**src/rtl/alu_pkg.sv**
```systemverilog
// Shared definitions for the ALU iterative multiply/divide controller:
// FSM state encoding, operation codes, iteration constants and the
// result payload type.
package alu_pkg;

  localparam int unsigned WIDTH = 8;
  localparam int unsigned ITER  = 8;
  localparam int unsigned IDX_W = 3;

  localparam logic OP_MUL = 1'b0;
  localparam logic OP_DIV = 1'b1;

  localparam logic [WIDTH-1:0] DBZ_QUOT = 8'hFF;

  typedef enum logic [1:0] {
    IDLE = 2'd0,
    LOAD = 2'd1,
    RUN  = 2'd2,
    DONE = 2'd3
  } state_t;

  // High half: product[15:8] / remainder; low half: product[7:0] / quotient.
  typedef struct packed {
    logic [WIDTH-1:0] hi;
    logic [WIDTH-1:0] lo;
  } muldiv_res_t;

endpackage

```
**src/rtl/muldiv_step.sv**
```systemverilog
// Single-iteration combinational datapath shared by multiply and divide.
// Ports:
//   op       : 0 = multiply (shift-add), 1 = divide (restoring)
//   hi       : acc_hi (multiply) / remainder (divide)
//   lo       : acc_lo (multiply) / quotient-in-progress (divide)
//   operand  : multiplicand a (multiply) / divisor b (divide)
//   next_hi  : updated acc_hi / remainder
//   next_lo  : updated acc_lo / quotient
//   q_bit    : quotient bit produced by this divide iteration
module muldiv_step
  import alu_pkg::*;
(
  input  logic             op,
  input  logic [WIDTH-1:0] hi,
  input  logic [WIDTH-1:0] lo,
  input  logic [WIDTH-1:0] operand,
  output logic [WIDTH-1:0] next_hi,
  output logic [WIDTH-1:0] next_lo,
  output logic             q_bit
);

  logic [WIDTH:0]   sum;
  logic [WIDTH:0]   part;
  logic [WIDTH-1:0] diff;

  // The carry out of the add is shifted straight back into acc_hi, so no
  // carry register is needed between iterations.
  // The shifted partial remainder needs 9 bits; after a successful trial
  // subtraction it is below the divisor, so 8-bit wrap-around math is exact.
  always_comb begin
    sum     = {1'b0, hi} + (lo[0] ? {1'b0, operand} : '0);
    part    = {hi, lo[WIDTH-1]};
    diff    = part[WIDTH-1:0] - operand;
    next_hi = '0;
    next_lo = '0;
    q_bit   = 1'b0;
    if (op == OP_MUL) begin
      next_hi = sum[WIDTH:1];
      next_lo = {sum[0], lo[WIDTH-1:1]};
    end else begin
      q_bit   = (part >= {1'b0, operand});
      next_hi = q_bit ? diff : part[WIDTH-1:0];
      next_lo = {lo[WIDTH-2:0], q_bit};
    end
  end

endmodule

```
**src/rtl/seq_muldiv_ctrl.sv**
```systemverilog
// Control FSM and registers for the 8-bit iterative unsigned multiply and
// divide. Drives the external 3-bit iteration counter and cross-checks it
// against an internal shadow index.
// Ports:
//   CLK, RST            : clock, synchronous active-high reset
//   start, op, a, b     : request, opcode (0 mul / 1 div), operands
//   cnt_count, cnt_done : iteration counter value and terminal flag
//   cnt_en, cnt_clr     : counter enable and clear
//   busy, valid         : operation in progress, one-cycle result strobe
//   result_hi/lo        : product / remainder,quotient
//   dbz, err            : divide-by-zero flag, sticky counter disagreement
module seq_muldiv_ctrl
  import alu_pkg::*;
(
  input  logic             CLK,
  input  logic             RST,
  input  logic             start,
  input  logic             op,
  input  logic [WIDTH-1:0] a,
  input  logic [WIDTH-1:0] b,
  input  logic [IDX_W-1:0] cnt_count,
  input  logic             cnt_done,
  output logic             cnt_en,
  output logic             cnt_clr,
  output logic             busy,
  output logic             valid,
  output logic [WIDTH-1:0] result_hi,
  output logic [WIDTH-1:0] result_lo,
  output logic             dbz,
  output logic             err
);

  state_t           state_q, state_d;
  logic             op_q;
  logic [WIDTH-1:0] a_q, b_q;
  logic [WIDTH-1:0] hi_q, lo_q;
  logic [IDX_W-1:0] idx_q;
  muldiv_res_t      res_q;
  logic             busy_q, valid_q, cnt_en_q, cnt_clr_q, dbz_q, err_q;

  logic             accept, take_dbz, step_en, capture, err_set;
  logic [WIDTH-1:0] step_hi, step_lo;
  logic             step_q_bit;
  logic             last_idx;

  muldiv_step u_step (
    .op      (op_q),
    .hi      (hi_q),
    .lo      (lo_q),
    .operand ((op_q == OP_MUL) ? a_q : b_q),
    .next_hi (step_hi),
    .next_lo (step_lo),
    .q_bit   (step_q_bit)
  );

  assign last_idx = (idx_q == IDX_W'(ITER - 1));

  // Next-state and control decode.
  always_comb begin
    state_d  = state_q;
    accept   = 1'b0;
    take_dbz = 1'b0;
    step_en  = 1'b0;
    capture  = 1'b0;
    err_set  = 1'b0;
    case (state_q)
      IDLE: begin
        if (start) begin
          accept = 1'b1;
          if (op == OP_DIV && b == '0) begin
            take_dbz = 1'b1;
            state_d  = DONE;
          end else begin
            state_d = LOAD;
          end
        end
      end
      LOAD: state_d = RUN;
      RUN: begin
        step_en = 1'b1;
        if (cnt_count != idx_q) err_set = 1'b1;
        // Finish on the counter's terminal count, or force it when the
        // shadow index runs out; either disagreement is flagged.
        if (cnt_done || last_idx) begin
          capture = 1'b1;
          state_d = DONE;
          if (cnt_done != last_idx) err_set = 1'b1;
        end
      end
      DONE: state_d = IDLE;
      default: state_d = IDLE;
    endcase
  end

  // State, datapath and registered outputs.
  always_ff @(posedge CLK) begin
    if (RST) begin
      state_q   <= IDLE;
      op_q      <= OP_MUL;
      a_q       <= '0;
      b_q       <= '0;
      hi_q      <= '0;
      lo_q      <= '0;
      idx_q     <= '0;
      res_q     <= '0;
      busy_q    <= 1'b0;
      valid_q   <= 1'b0;
      cnt_en_q  <= 1'b0;
      cnt_clr_q <= 1'b0;
      dbz_q     <= 1'b0;
      err_q     <= 1'b0;
    end else begin
      state_q   <= state_d;
      busy_q    <= (state_d == LOAD) || (state_d == RUN);
      valid_q   <= (state_d == DONE);
      cnt_en_q  <= (state_d == RUN);
      cnt_clr_q <= (state_d == LOAD);
      if (accept) begin
        op_q  <= op;
        a_q   <= a;
        b_q   <= b;
        dbz_q <= take_dbz;
      end
      if (take_dbz) res_q <= '{hi: a, lo: DBZ_QUOT};
      if (state_q == LOAD) begin
        hi_q  <= '0;
        lo_q  <= (op_q == OP_MUL) ? b_q : a_q;
        idx_q <= '0;
      end
      if (step_en) begin
        hi_q  <= step_hi;
        lo_q  <= step_lo;
        idx_q <= idx_q + IDX_W'(1);
      end
      if (capture) res_q <= '{hi: step_hi, lo: step_lo};
      if (err_set) err_q <= 1'b1;
    end
  end

  assign cnt_en    = cnt_en_q;
  assign cnt_clr   = cnt_clr_q | RST;
  assign busy      = busy_q;
  assign valid     = valid_q;
  assign result_hi = res_q.hi;
  assign result_lo = res_q.lo;
  assign dbz       = dbz_q;
  assign err       = err_q;

endmodule

```
**config.mk**
```make
export PLATFORM = ihp-sg13g2
export DESIGN_NAME = seq_muldiv_ctrl
export DESIGN_NICKNAME = d
export VERILOG_FILES = /design/src/rtl/alu_pkg.sv /design/src/rtl/muldiv_step.sv /design/src/rtl/seq_muldiv_ctrl.sv
export SDC_FILE = /design/constraint.sdc
export NUM_CORES = 1
export LEC_CHECK = 0
export ABC_AREA = 1
export BUFFER_PORTS_ARGS = -buffer_cell sg13g2_buf_4
export CAP_MARGIN = 25
export CORE_MARGIN = 22
export CORE_UTILIZATION = 26
export CTS_CLUSTER_DIAMETER = 120
export CTS_CLUSTER_SIZE = 5
export DETAILED_ROUTE_END_ITERATION = 8
export GPL_TIMING_DRIVEN = 0
export PLACE_DENSITY = 0.47
export SETUP_SLACK_MARGIN = 0.3
export SLEW_MARGIN = 20
export SYNTH_ARGS = -nofsm -noshare
export SYNTH_HDL_FRONTEND = slang
export SYNTH_SLANG_ARGS = --single-unit
```
**constraint.sdc**
```tcl
create_clock -name CLK -period 2.2 [get_ports CLK]
set_clock_uncertainty 0.15 [all_clocks]
set_input_delay 0.44 -clock CLK [delete_from_list [all_inputs] [get_ports CLK]]
set_output_delay 0.44 -clock CLK [all_outputs]
set_load 0.02 [all_outputs]
```
==> impl_results.md, run 1 <==
- Status: finished with violations
- Failing checks: fanout limit
- Layout Utilization: 0.374
- Type of the setup path with the least slack: reg2reg
- Worst Hold Endpoint: result_hi[4]
- Max transition margin: 0.853
- Psw: 872 uW
- Slew at the pin closest to its max-slew limit: 0.368 ns
- Global-route total usage across every layer: 0.0607
- Post-synthesis to final-layout area growth: 41.7%
- Gr ovfl total: 0
- Share of cell area taken by muxes after synthesis: 0
- Int Power: 3020 uW
- Clk root buf: buf_8
- Clock slew seen by the registers of the worst setup and hold paths: 0.03 ns
- CP endpoint kind: flop
- # clock sinks: 60
- Net Sw Frac: 0.224
- Half-perimeter wire length after placement: 14,200 um
- Core Region: 25,500 um^2
- Area taken by flip-flops and latches: 2940 um^2
- Hold violation count in the final report: 0
- Die Area: 42,000 um^2
- Timing-limited maximum frequency: 463 MHz
- Standard cell area after detailed placement: 7970 um^2
- Length of routed Metal4 wiring: 1040 um
- Number of cells on the worst hold path: 2
- Worst Hold Launch: result_hi[4]
- Clock tree from TritonCTS: built
- Routed via count: 3,866
- Reg-to-reg endpoint: result_hi[2]
- Most common library cell in the layout ignoring fill and taps: buf_1
- Proportion of power drawn by the clock network: 0.388
- Y dimension of the die: 205 um
- Final count of pins violating max slew: 0
- Worst setup slack before clock tree synthesis: -0.454 ns
- Combinational family with the most area after synthesis: simple AND/OR/NAND/NOR gates
- Fillers: 1,680
- Gate Count Post-Synth: 489
- Flop pwr share: 0.422
- Source-to-sink clock delay at the later pin of the worst-skew pair: 0.30 ns
- Number of CTS-inserted buffers: 17
- Average via count per standard cell: 5.48
- Remaining antenna violation count after routing: 0
- Final net count: 728
- Metal2 wire length: 9490 um
- Crit path launch type: flop
- Crit Reg-Reg Startpoint: op_q
- Number of global-route vias before repair: 4,012
- Max-fanout violation count: 1
- Antenna violations before repair: 0
- Fraction of final layout cells with drive strength greater than 1: 0.211
- Antenna diode instance count: 0
- Final setup vio count: 0
- Aggregate routed wire length: 18,200 um
- RSZ-0062 raised after global routing: yes
- Time the worst path needs with I/O delays and setup: 2.16 ns
- Synthesized area per cell: 13.8 um^2
- Worst Reg2Reg Path Length in Cells: 23
- Post-Layout Inst Area: 9530 um^2
- Max Fanout on Critical Path: 7
- Basic-gate share of the synthesized area counting and, or, nand and nor cells: 0.249
- Multi-input logic area: 3340 um^2
- Number of maximum-capacitance violations: 0
- Sequential element share of the synthesized area: 0.437
- Post-route DRC: 0
- Number of buffers on the longest clock path: 2
- Compound-cell area share of the yosys netlist: 0.197
- Maximum number of pins on one net before global-route repair: 17
- Fin crit share: 0.981
- Top-level port count: 46
- Routed length per instance: 25.8 um
- Peak supply drop: 9.12 mV
- FF-to-FF setup slack: 0.04 ns
- Post-synthesis instance area: 6730 um^2
- Iteration-0 DRC Markers: 173
- Arrival time of the worst setup path: 2.19 ns
- CTS H-Tree Depth: 4
- Count of synthesis-stage warnings from yosys: 1
- First drt pass iteration count: 4
- Final Worst Setup Slack: 0.0411 ns
- Number of tap cells added at floorplan: 0
- Starting Density: 0.264
- Netlist cell types: 31
- Most frequent cells in the layout: 97 x buf_1, 67 x nand2_1, 62 x o21ai_1
- Hold buffers post-CTS: 0
- Routed length on Metal3: 7720 um
- CP Data Required Time: 2.23 ns
- Total power density per cell area: 408 nW/um^2
- Synthesis-stage register bit count: 60
- Placement row count: 42
- Die boundary width: 205 um
- Number of buffers added on ports: 44
- Leak: 1.05 uW
- Gate power share: 0.190
- First-pass GRT wire length: 27,700 um
- Weighted congestion at the end of routability-driven global placement: 0.498
- Hold Crit Class: reg2reg
- XOR/XNOR share of the synthesized area: 0.0345
[kinds of logic (layout without fill, tap and decap cells)]
kind of cell / after synthesis / after routing
AO/OA/AOI/OAI: 138 / 138
XOR/XNOR: 16 / 16
buffers and inverters: 75 / 233
flip-flops: 60 / 60
other: 1 / 60
AND/OR/NAND/NOR: 199 / 199
[registers in the layout, indices dropped and copies added, names as in the netlist]
name and cells:
busy 1, idx_q 3, hi_q 8, dbz 1
cnt_en 1, result_lo 8, state_q 2, lo_q 8
a_q 8, op_q 1, valid 1, cnt_clr_q 1
result_hi 8, b_q 8, err 1
[through the flow]
step / std cells / hold slack, ns / setup TNS, ns / power, uW
after detailed placement: 617 / 0.135 / -5.59 / 2220
after floorplan: 548 / 0.125 / 0 / 2000
after global routing: 706 / 0.159 / -0.223 / 4050
after CTS: 692 / 0.145 / 0 / 3880
final: 706 / 0.141 / 0 / 3890
after global placement: 592 / 0.136 / -0.578 / 2190
[final cells by class]
type,instances,area share
multi-input cells,353,0.351
clock inverters,4,0.00228
flip-flops and latches,60,0.309
plain buffers,31,0.0329
repair buffers,137,0.154
inverters,44,0.0274
clock buffers,17,0.0786
tie cells,60,0.0457
[synth_stat cells]
library cell,number,area share
a21o_1,4,0.0076
a21oi_1,59,0.080
a21oi_2,2,0.0043
a221oi_1,8,0.017
a22oi_1,3,0.0048
buf_1,22,0.024
buf_16,1,0.0067
buf_2,6,0.0081
buf_4,1,0.0022
buf_8,1,0.0035
dfrbpq_1,60,0.44
inv_1,42,0.034
inv_2,1,0.0011
inv_4,1,0.0016
nand2_1,78,0.084
nand2_2,24,0.039
nand2b_1,17,0.023
nand2b_2,4,0.0086
nand3_1,27,0.036
nand3b_1,1,0.0019
nand4_1,1,0.0016
nor2_1,35,0.038
nor2_2,2,0.0032
nor2b_1,6,0.0081
nor3_1,2,0.0027
nor4_1,1,0.0016
o21ai_1,62,0.084
or2_1,1,0.0013
tiehi,1,0.0011
xnor2_1,11,0.024
xor2_1,5,0.011
[how the worst max path moves through the flow]
stage	startpoint	to	cells past startpoint
floorplan	op_q	result_hi[6]	21
global placement	start	result_hi[5]	12
detailed placement	state_q[1]	result_hi[5]	15
CTS	op_q	result_hi[2]	24
global route	op_q	hi_q[2]	22
finish	op_q	result_hi[2]	23
[power groups by stage]
| stage | Clock, uW | Combinational [uW] | Sequential, uW |
|---|---|---|---|
| 3_5_place_dp | 0 | 568 | 1650 |
| 2_1_floorplan | 0 | 349 | 1650 |
| 5_1_grt | 1580 | 816 | 1650 |
| 6_report | 1510 | 738 | 1640 |
| 3_3_place_gp | 0 | 537 | 1650 |
| 4_1_cts | 1540 | 697 | 1640 |
[routing by layer]
| metal | part of all wire | global-route usage |
|---|---|---|
| Metal2 | 0.52 | 0.150 |
| Metal3 | 0.42 | 0.0964 |
| Metal4 | 0.057 | 0.00297 |
| Metal5 | 0 | 0 |
[critical path, cell delays in order, from the launching register on]
cell,delay (ns)
dfrbpq_2,0.19
buf_16,0.08
buf_16,0.07
nor2_2,0.07
nor3_2,0.06
o21ai_1,0.15
buf_1,0.12
buf_1,0.07
buf_1,0.06
buf_1,0.07
buf_1,0.06
buf_1,0.06
buf_1,0.06
buf_1,0.06
buf_1,0.07
buf_1,0.06
buf_1,0.07
xor2_1,0.12
a21oi_2,0.07
o21ai_1,0.10
nand2_2,0.10
nand2_2,0.04
nand2b_2,0.04
nand2_2,0.03
[timing repair]
| item | 4_1_cts | 5_1_grt |
|---|---|---|
| gates cloned | 0 | 0 |
| endpoints found under the setup margin | 27 | 20 |
| setup buffers | 54 | 14 |
| pin swaps | 19 | 14 |
| gates resized for setup | 35 | 19 |
No activity file was read; power rests on OpenSTA's default activity.
==> run 2: changes to the inputs <==
--- a/config.mk
+++ b/config.mk
@@ -9,12 +9,12 @@
 export BUFFER_PORTS_ARGS = -buffer_cell sg13g2_buf_4
 export CAP_MARGIN = 25
 export CORE_MARGIN = 22
-export CORE_UTILIZATION = 26
+export CORE_UTILIZATION = 50
 export CTS_CLUSTER_DIAMETER = 120
 export CTS_CLUSTER_SIZE = 5
 export DETAILED_ROUTE_END_ITERATION = 8
 export GPL_TIMING_DRIVEN = 0
-export PLACE_DENSITY = 0.47
+export PLACE_DENSITY = 0.76
 export SETUP_SLACK_MARGIN = 0.3
 export SLEW_MARGIN = 20
 export SYNTH_ARGS = -nofsm -noshare
==> run 2 against run 1 <==
The flow finishes with violations (fanout limit, setup timing). Global-route usage grew 3.2 points. Maximum frequency down 2.0%. Critical path depth decreased by 2. Die area fell by 39%. Critical endpoint is now result_hi[0].
==> impl_results.md, run 2 (synthesis gave the netlist of run 1 again) <==
- Final Worst Setup Slack: -0.00290 ns
- Number of CTS-inserted buffers: 17
- Aggregate routed wire length: 17,800 um
- Status: finished with violations
- Top-level port count: 46
- Number of buffers added on ports: 44
- Reg-to-reg endpoint: result_hi[0]
- Max Fanout on Critical Path: 8
- Hold WS: 0.141 ns
- Number of tap cells added at floorplan: 0
- Arrival time of the worst setup path: 2.27 ns
- Gr ovfl total: 0
- Final non-filler cell total: 714
- Most frequent cells in the layout: 100 x buf_1, 62 x o21ai_1, 60 x tiehi
- Fraction of final layout cells with drive strength greater than 1: 0.231
- Die boundary width: 160 um
- Most common library cell in the layout ignoring fill and taps: buf_1
- Total negative slack for setup checks: -0.00290 ns
- Y dimension of the die: 160 um
- Gate power share: 0.239
- Die Area: 25,600 um^2
- Source-to-sink clock delay at the later pin of the worst-skew pair: 0.33 ns
- Core Region: 13,100 um^2
- Starting Density: 0.513
- Iteration-0 DRC Markers: 317
- Crit Reg-Reg Startpoint: op_q
- Worst Reg2Reg Path Length in Cells: 21
- Number of maximum-capacitance violations: 0
- Global-route total usage across every layer: 0.0932
- Antenna diode instance count: 0
- Total power density per cell area: 356 nW/um^2
- First-pass GRT wire length: 26,700 um
- First drt pass iteration count: 5
- Post-route DRC: 0
- Final count of pins violating max slew: 0
- # clock sinks: 60
- Clock tree from TritonCTS: built
- Hold violation count in the final report: 0
- Routed length per instance: 24.9 um
- Clk root buf: buf_4
- Worst Hold Launch: result_hi[3]
- Routed via count: 4,134
- Time the worst path needs with I/O delays and setup: 2.20 ns
- Leak: 0.298 uW
- FF-to-FF setup slack: -0.003 ns
- Maximum number of pins on one net before global-route repair: 17
- Final net count: 736
- Number of cells on the worst hold path: 2
- Worst setup slack before clock tree synthesis: -0.354 ns
- Hold buffers post-CTS: 0
- CTS H-Tree Depth: 4
- Psw: 807 uW
- CP endpoint kind: flop
- Max transition margin: 0.870
- Slew at the pin closest to its max-slew limit: 0.326 ns
- RSZ-0062 raised after global routing: yes
- Final setup vio count: 1
- Hold Crit Class: reg2reg
- Type of the setup path with the least slack: reg2reg
- Antenna violations before repair: 0
- Average via count per standard cell: 5.79
- Peak supply drop: 7.26 mV
- Weighted congestion at the end of routability-driven global placement: 0.501
- Post-synthesis to final-layout area growth: 38.6%
- Clock slew seen by the registers of the worst setup and hold paths: 0.03 ns
- Placement row count: 30
- Int Power: 2510 uW
- Number of global-route vias before repair: 3,914
- CP Data Required Time: 2.26 ns
- Failing checks: fanout limit, setup timing
- Worst Hold Endpoint: result_hi[3]
- Remaining antenna violation count after routing: 0
- Net Sw Frac: 0.243
- Half-perimeter wire length after placement: 12,700 um
- Number of instances in the placed design: 617
- Fin crit share: 1.00
- Timing-limited maximum frequency: 454 MHz
- Flop pwr share: 0.494
- Crit path launch type: flop
- Proportion of power drawn by the clock network: 0.267
- Max-fanout violation count: 1
- Number of buffers on the longest clock path: 2
[run 2: cell types whose count changed in the layout (fill, tap and decap cells not counted), sizes merged]
cell | previous run | this run
buf | 185 | 193
[run 2: cell type report]
| cell class | count | area, um^2 |
|---|---|---|
| sequential | 60 | 2940 |
| clock buffer | 17 | 392 |
| tie | 60 | 435 |
| buffer | 31 | 298 |
| multi-input combinational | 353 | 3380 |
| clock inverter | 4 | 21.8 |
| timing repair buffer | 145 | 1580 |
| fill | 663 | 3800 |
| inverter | 44 | 272 |
[run 2: worst max path at each step]
| stage | startpoint | cells after the start | slack (ns) | endpoint |
|---|---|---|---|---|
| 4_1_cts | op_q | 25 | 0.17 | hi_q[0] |
| 5_1_grt | op_q | 21 | -0.13 | result_hi[0] |
| 2_1_floorplan | op_q | 21 | 0.41 | result_hi[6] |
| 3_5_place_dp | op_q | 20 | -0.35 | result_hi[2] |
| 3_3_place_gp | start | 12 | 0.05 | result_hi[5] |
| 6_report | op_q | 21 | -0.003 | result_hi[0] |
[run 2: through the flow]
step	cell area [um^2]	utilization	total power (uW)
after CTS	9100	0.693	3210
final	9320	0.711	3320
after global routing	9320	0.711	3440
after detailed placement	7970	0.608	2200
after global placement	7790	0.594	2160
after floorplan	7150	-	2000
[run 2: what timing repair did]
action | 4_1_cts | 5_1_grt
gates resized for setup | 46 | 29
pin swaps | 24 | 13
setup endpoints to repair | 27 | 23
setup buffers | 67 | 9
[run 2: metal layers]
| metal | global-route usage | wire length, um |
|---|---|---|
| Metal5 | 0 | 39 |
| Metal3 | 0.130 | 6800 |
| Metal4 | 0.00531 | 1670 |
| Metal2 | 0.253 | 9240 |
[run 2: power by group through the flow]
stage	sequential, uW	clock [uW]	combinational, uW
final	1640	886	794
after global routing	1650	942	854
after CTS	1640	894	679
after detailed placement	1650	0	551
after global placement	1650	0	515
after floorplan	1650	0	349
[run 2: worst max-delay path, stage by stage, from the launching register on]
cell      delay [ns]
dfrbpq_2        0.19
buf_16          0.08
buf_16          0.07
buf_1           0.09
buf_2           0.09
buf_4           0.09
o21ai_1         0.09
buf_2           0.12
xnor2_1         0.13
nand2_2         0.08
nand2_2         0.04
nand2_2         0.05
nand3_1         0.06
nand3_1         0.09
nand2_2         0.08
buf_8           0.09
buf_16          0.07
nand3_1         0.09
nand3_1         0.09
nand3_1         0.15
nand2b_2        0.06
nand2_2         0.04
